`config.mk`:
```
export PLATFORM = ihp-sg13g2
export DESIGN_NAME = alu_sequencer
export DESIGN_NICKNAME = d
export VERILOG_FILES = /design/src/rtl/alu_pkg.sv /design/src/rtl/alu_sequencer.sv
export SDC_FILE = /design/constraint.sdc
export NUM_CORES = 1
export LEC_CHECK = 0
export ABC_AREA = 1
export BUFFER_PORTS_ARGS = -buffer_cell sg13g2_buf_2
export CELL_PAD_IN_SITES_DETAIL_PLACEMENT = 0
export CELL_PAD_IN_SITES_GLOBAL_PLACEMENT = 1
export CORE_MARGIN = 25
export CORE_UTILIZATION = 42
export DETAILED_ROUTE_END_ITERATION = 10
export MAX_ROUTING_LAYER = Metal4
export PLACE_DENSITY_LB_ADDON = 0.25
export RECOVER_POWER = 25
export SETUP_SLACK_MARGIN = 0.1
export SLEW_MARGIN = 30
export SYNTH_ARGS = -nofsm -noshare
export SYNTH_HDL_FRONTEND = slang
export SYNTH_SLANG_ARGS = --single-unit
```
`constraint.sdc`:
```
create_clock -name clk -period 1.2 [get_ports clk]
set_input_delay 0.3 -clock clk [delete_from_list [all_inputs] [get_ports clk]]
set_output_delay 0.3 -clock clk [all_outputs]
set_load 0.005 [all_outputs]
```
`src/rtl/alu_pkg.sv`:
```
// Shared ALU definitions: opcode encoding, sequencer state encoding and an
// opcode legality helper. Used by the ALU, the command decode and the
// sequencer.
// Optional feature macro: ALU_SEQ_MUL_EN (makes OP_MUL a legal opcode).
package alu_pkg;

  typedef enum logic [3:0] {
    OP_ADD = 4'd0,
    OP_SUB = 4'd1,
    OP_NOT = 4'd2,
    OP_AND = 4'd3,
    OP_OR  = 4'd4,
    OP_XOR = 4'd5,
    OP_RSH = 4'd6,
    OP_LSH = 4'd7,
    OP_GT  = 4'd8,
    OP_EQ  = 4'd9,
    OP_LT  = 4'd10,
    OP_MUL = 4'd11
  } alu_op_e;

  typedef enum logic [2:0] {
    IDLE,
    EXEC,
    SHIFT,
    MUL,
    DONE
  } seq_state_e;

  // Opcodes 0-10 always legal; 11 only when the multiplier is built in.
  function automatic logic op_legal(input logic [3:0] op);
`ifdef ALU_SEQ_MUL_EN
    return (op <= 4'd11);
`else
    return (op <= 4'd10);
`endif
  endfunction

endpackage

```
`src/rtl/alu_sequencer.sv`:
```
// alu_sequencer: command-side initiator for an external combinational ALU.
// Accepts {op, A, B} on a valid/ready input, drives the ALU OP/A/B bus,
// registers the result and returns it on a valid/ready output. RSH/LSH are
// repeated B[CW-1:0] times; an optional shift-add multiply is available.
// Optional feature macro: ALU_SEQ_MUL_EN (op 11 = unsigned multiply).
// Ports:
//   clk, rst_n            clock (rising edge), async active-low reset
//   in_valid/in_ready     command handshake; in_ready high only in IDLE
//   in_op, in_a, in_b     opcode and operands
//   out_valid/out_ready   result handshake; result held until out_ready
//   out_r, out_err        result and illegal-opcode flag
//   alu_op, alu_a, alu_b  to the external ALU
//   alu_r                 from the external ALU
module alu_sequencer
  import alu_pkg::*;
#(
  parameter int BIT_WIDTH = 32
) (
  input  logic                 clk,
  input  logic                 rst_n,
  input  logic                 in_valid,
  output logic                 in_ready,
  input  logic [3:0]           in_op,
  input  logic [BIT_WIDTH-1:0] in_a,
  input  logic [BIT_WIDTH-1:0] in_b,
  output logic                 out_valid,
  input  logic                 out_ready,
  output logic [BIT_WIDTH-1:0] out_r,
  output logic                 out_err,
  output logic [3:0]           alu_op,
  output logic [BIT_WIDTH-1:0] alu_a,
  output logic [BIT_WIDTH-1:0] alu_b,
  input  logic [BIT_WIDTH-1:0] alu_r
);

  localparam int CW = $clog2(BIT_WIDTH);

  seq_state_e state, state_n;

  logic [3:0]           op_q;
  logic [BIT_WIDTH-1:0] a_q, b_q;
  logic [BIT_WIDTH-1:0] acc;
  logic [CW-1:0]        cnt;
`ifdef ALU_SEQ_MUL_EN
  logic [BIT_WIDTH-1:0] mc, mp;
`endif

  logic accept;

  assign in_ready  = (state == IDLE);
  assign out_valid = (state == DONE);
  assign accept    = in_valid & in_ready;

  always_ff @(posedge clk or negedge rst_n) begin
    if (!rst_n) state <= IDLE;
    else        state <= state_n;
  end

  always_comb begin
    state_n = state;
    alu_op  = OP_ADD;
    alu_a   = '0;
    alu_b   = '0;
    case (state)
      IDLE: begin
        if (in_valid) begin
          if (in_op == OP_RSH || in_op == OP_LSH) state_n = SHIFT;
`ifdef ALU_SEQ_MUL_EN
          else if (in_op == OP_MUL)               state_n = MUL;
`endif
          else                                    state_n = EXEC;
        end
      end
      EXEC: begin
        alu_op  = op_legal(op_q) ? op_q : OP_ADD;
        alu_a   = a_q;
        alu_b   = b_q;
        state_n = DONE;
      end
      SHIFT: begin
        alu_op = op_q;
        alu_a  = acc;
        if (cnt == '0) state_n = DONE;
      end
`ifdef ALU_SEQ_MUL_EN
      MUL: begin
        alu_op = OP_ADD;
        alu_a  = acc;
        alu_b  = mc;
        if (mp == '0) state_n = DONE;
      end
`endif
      DONE: begin
        if (out_ready) state_n = IDLE;
      end
      default: state_n = IDLE;
    endcase
  end

  always_ff @(posedge clk or negedge rst_n) begin
    if (!rst_n) begin
      op_q    <= '0;
      a_q     <= '0;
      b_q     <= '0;
      acc     <= '0;
      cnt     <= '0;
      out_r   <= '0;
      out_err <= 1'b0;
`ifdef ALU_SEQ_MUL_EN
      mc      <= '0;
      mp      <= '0;
`endif
    end else begin
      case (state)
        IDLE: begin
          if (accept) begin
            op_q <= in_op;
            a_q  <= in_a;
            b_q  <= in_b;
            // acc doubles as shift accumulator and multiply partial sum.
            acc  <= in_a;
            cnt  <= in_b[CW-1:0];
`ifdef ALU_SEQ_MUL_EN
            if (in_op == OP_MUL) acc <= '0;
            mc   <= in_a;
            mp   <= in_b;
`endif
          end
        end
        EXEC: begin
          out_r   <= op_legal(op_q) ? alu_r : '0;
          out_err <= ~op_legal(op_q);
        end
        SHIFT: begin
          if (cnt != '0) begin
            acc <= alu_r;
            cnt <= cnt - CW'(1);
          end else begin
            out_r   <= acc;
            out_err <= 1'b0;
          end
        end
`ifdef ALU_SEQ_MUL_EN
        MUL: begin
          if (mp != '0) begin
            if (mp[0]) acc <= alu_r;
            mc <= mc << 1;
            mp <= mp >> 1;
          end else begin
            out_r   <= acc;
            out_err <= 1'b0;
          end
        end
`endif
        default: ;
      endcase
    end
  end

endmodule

```
Word-level counts from Yosys, hierarchy flattened --
Cells that the tools add are included.
Word-level totals: flip-flop bits (word level) 141, input port bits 104, output and inout bits 103, logic and storage cells 53
Cells by class: add/sub/neg operators 1, order comparisons 1, equality and inequality tests 11, muxes and demuxes 20, bitwise gates (word level) 2, reductions and logical operators 10
Operators by type and width (number):
- $pmux 32 s2 | 3
- $mux 32 | 5
- $pmux 3 s4 | 1
- $mux 5 | 2
- $pmux 5 s2 | 1
- $mux 3 | 3
- $eq 4x3->1 const B | 2
- $ne 2x2->1 const B | 4
- $pmux 4 s2 | 1
- $reduce_and 3->1 | 2
- $logic_not 5->1 | 1
- $reduce_bool 5->1 | 1
- $sub 5x1->5 const B | 1
- $le 4x4->1 const B | 1
- $mux 4 | 1
- $ne 2x1->1 const B | 2
- $reduce_and 2->1 | 2
- $reduce_bool 2->1 | 2
- $eq 3x1->1 const B | 1
- $eq 3x2->1 const B | 1
- $eq 3x3->1 const B | 1
- $logic_not 3->1 | 1
- $mux 2 | 1
- $pmux 1 s2 | 1
- 4 further kinds | 4

Longest topological paths before layout --
Gate-level depths: netlist of the first run.
word-level depth 5, depth in mapped cells 11, mapped depth without buffers 8

Worst setup path before layout of the first run --
Ideal clock, no wire load.
path kind reg-to-output, start point reg state[2], end point out alu_op[2], data arrival time 0.740 ns, data required time 0.900 ns, path slack 0.160 ns, stages on the path, launching flop included 7, buffers on the path 2, path through dfrbpq_1 > inv_1 > nand3_1 > buf_4 > buf_1 > a21o_1 > nor2_1
On the way: longest elaborated chain between the ends 2, elaborated cells between the ends (all ways) 3, classes of those cells 2 x eq/ne; 1 x mux
RTL lines:
- from (decl) | line alu_sequencer.sv:38 | seq_state_e state, state_n;
- from (signal assigned) | line alu_sequencer.sv:56 | else state <= state_n;
- $eq 3x2->1 / $eq 3x1->1 (equally long branches) | line alu_sequencer.sv:64 | case (state)
- $pmux 4 s2 (*) | line alu_sequencer.sv:64
- to (decl) | line alu_sequencer.sv:30 | output logic [3:0] alu_op,
Mark *: on every way between the ends. The rest lies on a longest branch, timed or not.

Final worst setup path of the first run --
start point reg state[0], end point reg out_r[13]
On the way: longest elaborated chain between the ends 3, elaborated cells between the ends (all ways) 6, classes of those cells 3 x eq/ne; 1 x mux; 2 x reduce/logical
RTL lines:
- $eq 3x2->1 / $eq 3x1->1 (equally long branches) | line alu_sequencer.sv:114 | case (state)
- $ne 2x2->1 (no line) / $reduce_bool 2->1 (equally long branches)
- $reduce_and 2->1 (no line)
- to (signal assigned) | line alu_sequencer.sv:131 | out_r <= op_legal(op_q) ? alu_r : '0;
- to (decl) | line alu_sequencer.sv:28 | output logic [BIT_WIDTH-1:0] out_r,
Several ways; a longest one is shown, not always the timed one. A chain may end at the register's enable or synchronous reset.

==> flow_metrics.tcl, run 1 <==
set metrics [dict create \
    finalWorstSetupSlack_ns -0.379 \
    grt_max_degree 17 \
    synth_cells 860 \
    yosysUniqueCellTypes 25 \
    synth_area_sq_um 13700 \
    clock_latency_ns 0.38 \
    r2r-start "state[0]" \
    cp-endpoint "out_r[13]" \
    synth.avg_cell_area_sq_um 15.9 \
    metal3_length_microns 15700 \
    setup-violations-final 125 \
    violations "max-fanout violations, negative setup slack" \
    power_density_nw_per_um2 1270 \
    relSlewSlack_pct 89.5 \
    clock_skew_ns 0.0199 \
    ys_seq_area_share_pct 50.4 \
    metal2_length_microns 19000 \
    synth_top_area_cell "dfrbpq_1" \
    path_class "reg -> reg" \
    grt_overflow 0 \
    clock_sinks 141 \
    rows 47 \
    slew_viol_final 0 \
    rsz0062_at_grt "yes" \
    design_area_sq_um 19600 \
    routed.top_layer "Metal4" \
    clkSlewWorstSetupHoldPaths_ns 0.03 \
    antenna_left 0 \
    fp.dieArea_sq_um 53200 \
    first_pass_iters 4 \
    holdWs_ns 0.108 \
    final_cell_mix "buf_2, nand2_2, nand2_1, dfrbpq_1, buf_1" \
    via_per_inst 5.38 \
    vdd_ir_drop_max_v 0.0192 \
    crit_start "state[0]" \
    status "complete, but fails checks" \
    io_pins 207 \
    crit_required_ns 1.45 \
    worstSetupStartpointType "flip-flop" \
    r2r_cells 19 \
    ff2ff_setup_slack_ns -0.38 \
    fill_cells 1696 \
    drive_above_1_share_pct 43.1 \
    arrival_ns 1.83 \
    die_x_microns 231 \
    nWellTaps 0 \
    synth_warnings 1 \
    numCtsBuffers 49 \
    drv_fanout 1 \
    final-hold-violation-count 0 \
    max_freq_ghz 0.633 \
    crit_fanout 7 \
    synth_area_leaders "dfrbpq_1, nand2_2, nand2_1" \
    end_kind "flip-flop" \
    p_leak_nw 944 \
    drt_iter0_drc 312 \
    grt_pass1_wl_microns 51200 \
    min_period_ns 1.58 \
    die_h_microns 231 \
    seqCellArea_sq_um 6910 \
    cts_tree "built" \
    portBuffers 206 \
    htreeDepth 5 \
    track_usage_pct 11.6 \
    gp_congestion 0.687 \
    worst_pin_slew_ns 0.263 \
    placed_cell_area_sq_um 16400 \
    wl_metal4_microns 264 \
    period_share_pct 132 \
    start_util_pct 42.9 \
    antenna_found_initial 0 \
    final_common_cell "buf_2" \
    power.total_mw 25.0 \
    dp_hpwl_microns 26800 \
    multi_input_area_sq_um 5690 \
    hold_class "in -> reg" \
    drc 0 \
    yosys_register_bits 141 \
    place_ws_ns -0.0536 \
    grt_pass1_vias 7373 \
    coreArea_sq_um 32000 \
    area_growth_pct 43.2 \
    via_count 6910 \
    diodes 0 \
    final_util_pct 61.4 \
    cts_buffer_depth 3 \
    timing.rr.end "out_r[13]" \
    wire_per_inst_microns 27.3 \
    max-cap-violations 0 \
    nets 1377 \
    syn_nets 964 \
    detail_route.wirelength_microns 35000 \
    yosysTopAreaCellShare_pct 50.4 \
    cts-root-buf "buf_8" \
]
## worst min-delay path by stage
stage                        start  endpoint  slack, ns  cells after the start
after floorplan             b_q[1]    b_q[1]       0.27                      2
after detailed placement    a_q[9]    a_q[9]       0.28                      2
after CTS                  in_b[5]    b_q[5]       0.08                      2
after global routing      in_b[20]   b_q[20]       0.04                      2
final                      in_b[5]    b_q[5]       0.11                      2
after global placement     a_q[30]   a_q[30]       0.28                      2
## cell families after synthesis
logic type,count (synthesis),synth area share [%]
xor+xnor,1,0.106
simple gates,410,26.1
mux,32,4.23
compound gates,142,9.50
buf+inv,134,9.68
flops,141,50.4
## per-stage QoR
| step | cells | TNS [ns] |
|---|---|---|
| after floorplan | 860 | 0 |
| final | 1284 | -23.75 |
| after detailed placement | 1168 | -0.703 |
| after CTS | 1269 | -22.17 |
| after global placement | 1166 | -0.262 |
| after global routing | 1284 | -31.56 |
## where the power goes
group	switching [mW]	total, mW	internal [mW]
Clock	1.73	5.71	3.98
Combinational	3.98	8.96	4.97
Sequential	0.803	10.3	9.50
## final cells by class
type	instances	area share [%]
clock inverter	13	0.360
inverter	77	2.20
sequential	141	35.2
clock buffer	49	7.66
timing repair buffer	419	25.6
multi-input combinational	585	29.0
## cells in the mapped netlist
cell type / number
buf_16: 6
nand2_2: 119
nand3_1: 39
buf_8: 10
a21o_1: 1
nand2_1: 170
nor2_1: 38
nor2b_1: 34
a21oi_2: 2
inv_2: 1
nor2_2: 1
buf_1: 15
dfrbpq_1: 141
xnor2_1: 1
o21ai_1: 104
nand4_1: 1
nor3_1: 1
a21oi_1: 35
nand2b_2: 1
buf_4: 10
nor3_2: 2
inv_1: 76
nand2b_1: 4
buf_2: 16
mux2_1: 32
## critical path: stages (launching register included)
cell and delay (ns):
dfrbpq_2 0.18, inv_2 0.04, nand3_1 0.11, inv_2 0.11
buf_8 0.12, buf_1 0.08, nand2_2 0.05, buf_1 0.07
buf_1 0.06, buf_1 0.07, buf_1 0.07, buf_1 0.07
buf_1 0.07, buf_1 0.06, buf_1 0.06, buf_1 0.06
buf_1 0.06, o21ai_1 0.05, nand2_2 0.06, nand2_1 0.03
## what timing repair did
item,in CTS,in global routing
resized for setup,77,111
setup endpoints to repair,139,158
hold buffers,0,0
pin swaps,7,14
setup buffers,39,15
## flip-flops by register name, indices dropped and copies added, names as in the netlist
signal	cells
b_q	32
a_q	32
out_r	32
out_err	1
op_q	4
acc	32
state	3
cnt	5
## layer usage
layer   GRT usage, %  vias to the layer above
Metal1             -                     3683
Metal2          20.3                     3168
Metal3          13.9                       59
Metal4        0.0402                        0
Metal5             -                        -
No activity file was read; power rests on OpenSTA's default activity.
==> inputs of run 2 (changes only) <==
CORE_UTILIZATION = 38   (was 42)
clock period = 1.3 ns   (was 1.2 ns; I/O delays follow)
==> run 2 against run 1 <==
The flow still finishes with violations (max-fanout violations, negative setup slack). Non-clock buffer count grew 20. Wire length rose by 1.0%. Fmax fell by 0.79%. Hold slack better by 0.029 ns. Flip-flop and latch count is the same. Via count rose by 0.30%. Clock skew decreased by 0.011 ns. Sequential share of layout area down 1.6 points. Utilization decreased by 2.6 points. Cell count is 1.6% higher. Worst setup slack improved by 0.087 ns. Critical path type unchanged.
==> flow_metrics.tcl, run 2 (same netlist as run 1, synthesis figures left out) <==
set metrics [dict create \
    drt_iter0_drc 264 \
    period_share_pct 122 \
    nets 1397 \
    place_ws_ns 0.00756 \
    final_cell_count_no_fill 1304 \
    clock_sinks 141 \
    io_pins 207 \
    grt_overflow 0 \
    final_common_cell "buf_2" \
    metal2_length_microns 18900 \
    crit_family "buffers and inverters" \
    die_h_microns 240 \
    max-cap-violations 0 \
    slew_viol_final 0 \
    nWellTaps 0 \
    placed_cells 1162 \
    metal3_length_microns 15900 \
    drv_fanout 1 \
    via_per_inst 5.32 \
    worstSetupStartpointType "flip-flop" \
    wire_per_inst_microns 27.1 \
    dp_hpwl_microns 26800 \
    crit_fanout 8 \
    path_buf_inv 14 \
    clkSlewWorstSetupHoldPaths_ns 0.03 \
    first_pass_iters 4 \
    drive_above_1_share_pct 43.8 \
    vdd_ir_drop_max_v 0.0193 \
    max_freq_ghz 0.628 \
    critical-path-max-stage-delay_ns 0.18 \
    cts-root-buf "buf_8" \
    numCtsBuffers 49 \
    fill_cells 1880 \
    ff2ff_setup_slack_ns -0.29 \
    min_period_ns 1.59 \
    clock_skew_ns 0.00849 \
    end_kind "flip-flop" \
    start_util_pct 39.2 \
    clock_latency_ns 0.37 \
    htreeDepth 5 \
    crit_top_cell "buf_1" \
    critPathSlowestCell "dfrbpq_2" \
    grt_max_degree 17 \
    crit_required_ns 1.55 \
    portBuffers 206 \
    fp.dieArea_sq_um 57600 \
    die_x_microns 240 \
    gp_congestion 0.702 \
    track_usage_pct 10.8 \
    final.setup.tns_ns -15.62 \
    detail_route.wirelength_microns 35400 \
    path_class "reg -> reg" \
    grt_pass1_wl_microns 51700 \
    antenna_found_initial 0 \
    final_cell_mix "buf_2, nand2_2, dfrbpq_1, buf_1, nand2_1" \
    wl_metal4_microns 542 \
    power_density_nw_per_um2 1180 \
    area_growth_pct 50.2 \
    setup-violations-final 71 \
    crit_start "state[0]" \
    drc 0 \
    rsz0062_at_grt "yes" \
    violations "max-fanout violations, negative setup slack" \
    finalWorstSetupSlack_ns -0.292 \
    hold_class "in -> reg" \
    cts_buffer_depth 3 \
    worst_pin_slew_ns 0.265 \
    p_leak_nw 1100 \
    cts_tree "built" \
    status "complete, but fails checks" \
    relSlewSlack_pct 89.4 \
    grt_pass1_vias 7326 \
    crit_cells 19 \
    via_count 6931 \
    rows 49 \
    final-hold-violation-count 0 \
    coreArea_sq_um 35000 \
    antenna_left 0 \
    critical_path.cell_chain "inv_2, nand3_1, inv_2, buf_8, buf_16, nand2_2, buf_1, buf_1, buf_1, buf_1, buf_1, buf_1, buf_1, buf_1, buf_1, buf_1, o21ai_1, nand2_2, nand2_2" \
    cp-endpoint "out_r[22]" \
    timing.rr.end "out_r[22]" \
    diodes 0 \
    r2r-start "state[0]" \
    arrival_ns 1.84 \
    r2r_cells 19 \
]
[run 2: routing by layer]
layer   global-route usage, %  part of all wire, %  vias up
Metal5                      -                    0        -
Metal1                      -                    -     3727
Metal2                   18.6                   53     3110
Metal3                   13.1                   45       94
Metal4                      0                  1.5        0
[run 2: metrics by stage]
stage          hold WS [ns]  util [%]  power [mW]  cell area (sq um)
2_1_floorplan         0.266         -        13.6              13700
3_3_place_gp          0.275      46.9        16.1              16400
3_5_place_dp          0.280      46.9        16.1              16400
4_1_cts               0.114      53.3        22.0              18700
5_1_grt               0.105      58.8        25.5              20600
6_report              0.136      58.8        24.3              20600
[run 2: repair_timing]
action	4_1_cts	5_1_grt
setup buffers	43	37
endpoints found under the setup margin	101	188
hold buffers	0	0
gates resized for setup	61	178
pin swaps	11	48
[run 2: where the power goes]
| group | switching (mW) | internal [mW] | total (mW) |
|---|---|---|---|
| Sequential | 0.764 | 8.77 | 9.53 |
| Clock | 1.63 | 3.68 | 5.31 |
| Combinational | 3.91 | 5.59 | 9.50 |
[run 2: area by class of cell]
type / count / area, sq um / area share [%]
Timing Repair Buffer: 439 / 5890 / 28.6
Multi-Input combinational cell: 585 / 5780 / 28.1
Clock buffer: 49 / 1500 / 7.30
Inverter: 77 / 430 / 2.09
Clock inverter: 13 / 70.8 / 0.344
Sequential cell: 141 / 6910 / 33.6
[run 2: worst reg2reg max path: stages (launching register included)]
cell	delay [ns]
dfrbpq_2	0.18
inv_2	0.04
nand3_1	0.12
inv_2	0.09
buf_8	0.11
buf_16	0.08
nand2_2	0.05
buf_1	0.07
buf_1	0.06
buf_1	0.06
buf_1	0.06
buf_1	0.07
buf_1	0.07
buf_1	0.07
buf_1	0.07
buf_1	0.06
buf_1	0.06
o21ai_1	0.05
nand2_2	0.06
nand2_2	0.03
[run 2: worst min-delay path by stage]
| stage | start | to | slack (ns) | depth (start not counted) |
|---|---|---|---|---|
| after detailed placement | b_q[1] | b_q[1] | 0.28 | 2 |
| after global routing | in_a[0] | a_q[0] | 0.11 | 3 |
| final | in_b[4] | b_q[4] | 0.14 | 3 |
| after floorplan | b_q[1] | b_q[1] | 0.27 | 2 |
| after CTS | in_b[9] | b_q[9] | 0.11 | 2 |
| after global placement | b_q[1] | b_q[1] | 0.27 | 2 |
==> inputs of run 3 (changes only) <==
ABC_AREA = not set   (was 1)
CORE_UTILIZATION = 40   (was 38)
==> run 3 against run 2 <==
The run still ends with max-fanout violations, negative setup slack unresolved. Cell count down 25%. Clock power down 0.9%. First-iteration DRC count down 23%. Worst setup slack better by 0.0082 ns. Sequential share of layout area up 3.5 points. Critical path depth down 3. Count of clock-buffer cells in the layout unchanged. Register-to-register slack about the same. Hold slack better by 0.0083 ns. Via count down 18%. Fmax up 0.52%. Die area down 9.2%. Critical endpoint is now out_r[11].
==> flow_metrics.tcl, run 3 <==
set metrics [dict create \
    grt_pass1_vias 6274 \
    placed_cells 838 \
    die_x_microns 229 \
    clkSlewWorstSetupHoldPaths_ns 0.03 \
    area_growth_pct 46.1 \
    yosysTopAreaCellShare_pct 54.1 \
    synth_commonest_cells "mux2_1, dfrbpq_1, inv_1" \
    relSlewSlack_pct 90.0 \
    synth.avg_cell_area_sq_um 22.6 \
    via_count 5650 \
    slew_viol_final 0 \
    grt_overflow 0 \
    combPwrFrac_pct 35.6 \
    clock_latency_ns 0.37 \
    critical-path-max-stage-delay_ns 0.20 \
    ys_seq_area_share_pct 54.1 \
    max-cap-violations 0 \
    crit_family "buffers and inverters" \
    dp_hpwl_microns 24600 \
    nets 1072 \
    yosys_register_bits 141 \
    antenna_found_initial 0 \
    final-hold-violation-count 0 \
    path_buf_inv 12 \
    synth_cells 565 \
    track_usage_pct 11.0 \
    final_common_cell "buf_2" \
    clock_sinks 141 \
    p_leak_nw 962 \
    io_pins 207 \
    synth.most_common_cell "mux2_1" \
    gp_congestion 0.729 \
    rows 46 \
    holdWs_ns 0.145 \
    coreArea_sq_um 31000 \
    diodes 0 \
    period_share_pct 122 \
    via_per_inst 5.77 \
    final_cell_count_no_fill 979 \
    htreeDepth 5 \
    cts_tree "built" \
    max_freq_ghz 0.632 \
    path_class "reg -> reg" \
    arrival_ns 1.83 \
    synth_area_leaders "dfrbpq_1, mux2_1, a21o_1" \
    critical_path.cell_chain "buf_8, nor2_2, buf_8, buf_16, and3_1, buf_1, buf_1, buf_1, buf_1, buf_1, buf_1, buf_1, buf_1, buf_1, a21o_1, mux2_1" \
    yosysUniqueCellTypes 30 \
    p_sw_share_pct 22.7 \
    critPathSlowestCell "dfrbpq_2" \
    violations "max-fanout violations, negative setup slack" \
    numCtsBuffers 49 \
    first_pass_iters 4 \
    pwr-share-clk_pct 22.8 \
    grt_max_degree 17 \
    status "complete, but fails checks" \
    finalWorstSetupSlack_ns -0.283 \
    antenna_left 0 \
    cts_hold_buf 0 \
    crit_top_cell "buf_1" \
    p_int_mw 17.8 \
    cts-root-buf "buf_8" \
    portBuffers 206 \
    worst_pin_slew_ns 0.251 \
    power_frac_seq_pct 41.6 \
    synthFlopType "dfrbpq_1" \
    clock_skew_ns 0.00647 \
    start_util_pct 41.2 \
    setup-violations-final 133 \
    final_cell_mix "buf_2, mux2_1, dfrbpq_1, buf_1, buf_8" \
    die_h_microns 229 \
    drc 0 \
    wire_per_inst_microns 32.7 \
    drv_fanout 1 \
    synth_area_sq_um 12800 \
    hold_class "in -> reg" \
    place_ws_ns -0.0777 \
    drt_iter0_drc 202 \
    synth_warnings 1 \
    min_period_ns 1.58 \
    end_kind "flip-flop" \
    worstSetupStartpointType "flip-flop" \
    power_density_nw_per_um2 1240 \
    power.total_mw 23.1 \
    drive_above_1_share_pct 41.3 \
    rsz0062_at_grt "yes" \
    crit_required_ns 1.55 \
    syn_nets 669 \
    nWellTaps 0 \
    cts_buffer_depth 3 \
    grt_pass1_wl_microns 46800 \
    vdd_ir_drop_max_v 0.0138 \
    fp.dieArea_sq_um 52300 \
    final.setup.tns_ns -21.95 \
    crit_fanout 8 \
    p_switching_mw 5.23 \
    synth_top_area_cell "dfrbpq_1" \
    detail_route.wirelength_microns 32000 \
]
==> run 3: cell types whose count changed in the layout (fill, tap and decap cells not counted), moves of 29 or more <==
cell / before / now
nand2_2: 178 / 2
nor2_1: 36 / 3
inv_1: 86 / 39
nand3_1: 39 / 3
a21o_1: 0 / 35
buf_1: 132 / 96
o21ai_1: 104 / 5
nand2_1: 111 / 3
and3_1: 0 / 29
mux2_1: 32 / 164
and2_1: 0 / 36
==> run 3: cell families after synthesis <==
group,synth area share [%]
mux,23.3
flops,54.1
simple gates,8.04
compound gates,7.09
buf+inv,7.37
xor+xnor,0.114
==> run 3: area by class of cell <==
| cell class | count | area, sq um |
|---|---|---|
| Inverter | 38 | 232 |
| Multi-Input combinational cell | 344 | 5080 |
| Sequential cell | 141 | 6910 |
| Clock inverter | 13 | 70.8 |
| Fill cell | 1529 | 12300 |
| Clock buffer | 49 | 1500 |
| Timing Repair Buffer | 394 | 4860 |
==> run 3: worst reg2reg max path: stages (launching register included) <==
cell and delay, ns:
dfrbpq_2 0.20, buf_8 0.08, nor2_2 0.10, buf_8 0.11, buf_16 0.07, and3_1 0.14
buf_1 0.08, buf_1 0.06, buf_1 0.06, buf_1 0.07, buf_1 0.06, buf_1 0.07
buf_1 0.07, buf_1 0.07, buf_1 0.06, a21o_1 0.06, mux2_1 0.09
==> run 3: timing repair <==
| item | in CTS | in global routing |
|---|---|---|
| hold endpoints to repair | 0 | 0 |
| gates cloned | 0 | 0 |
| setup buffers | 39 | 40 |
| gates resized for setup | 128 | 51 |
| pin swaps | 53 | 11 |
| endpoints found under the setup margin | 125 | 203 |
==> run 3: routing by layer <==
| metal | share of wire (%) | vias to the layer above | wire length [microns] | track usage, % |
|---|---|---|---|---|
| Metal2 | 52 | 2687 | 16500 | 18.8 |
| Metal4 | 1.0 | 0 | 331 | 0 |
| Metal5 | 0 | - | 0 | - |
| Metal1 | - | 2903 | - | - |
| Metal3 | 47 | 60 | 15100 | 13.6 |
==> run 3: metrics by stage <==
stage	cell area (sq um)	util, %
4_1_cts	18000	58.3
6_report	18700	60.3
5_1_grt	18700	60.3
3_3_place_gp	15100	48.8
3_5_place_dp	15100	48.9
2_1_floorplan	12800	-
==> run 3: worst paths after layout <==
check | startpoint | to | slack (ns) | depth (start not counted)
worst min-delay path | in_b[5] | b_q[5] | 0.14 | 2
worst max register to register | state[0] | out_r[11] | -0.28 | 16
worst min register to register | out_err | out_err | 0.31 | 1
max in group asynchronous | rst_n | b_q[23] | 0.22 | 4
min in group asynchronous | rst_n | a_q[16] | 0.34 | 1
worst max-delay path | state[0] | out_r[11] | -0.28 | 16
==> run 3: power by group through the flow <==
stage / Clock, mW / Sequential, mW / Combinational, mW
6_report: 5.26 / 9.61 / 8.21
5_1_grt: 5.56 / 9.78 / 8.77
4_1_cts: 5.31 / 9.60 / 7.69
3_5_place_dp: 0 / 9.57 / 6.00
3_3_place_gp: 0 / 9.53 / 5.90
2_1_floorplan: 0 / 9.35 / 4.02
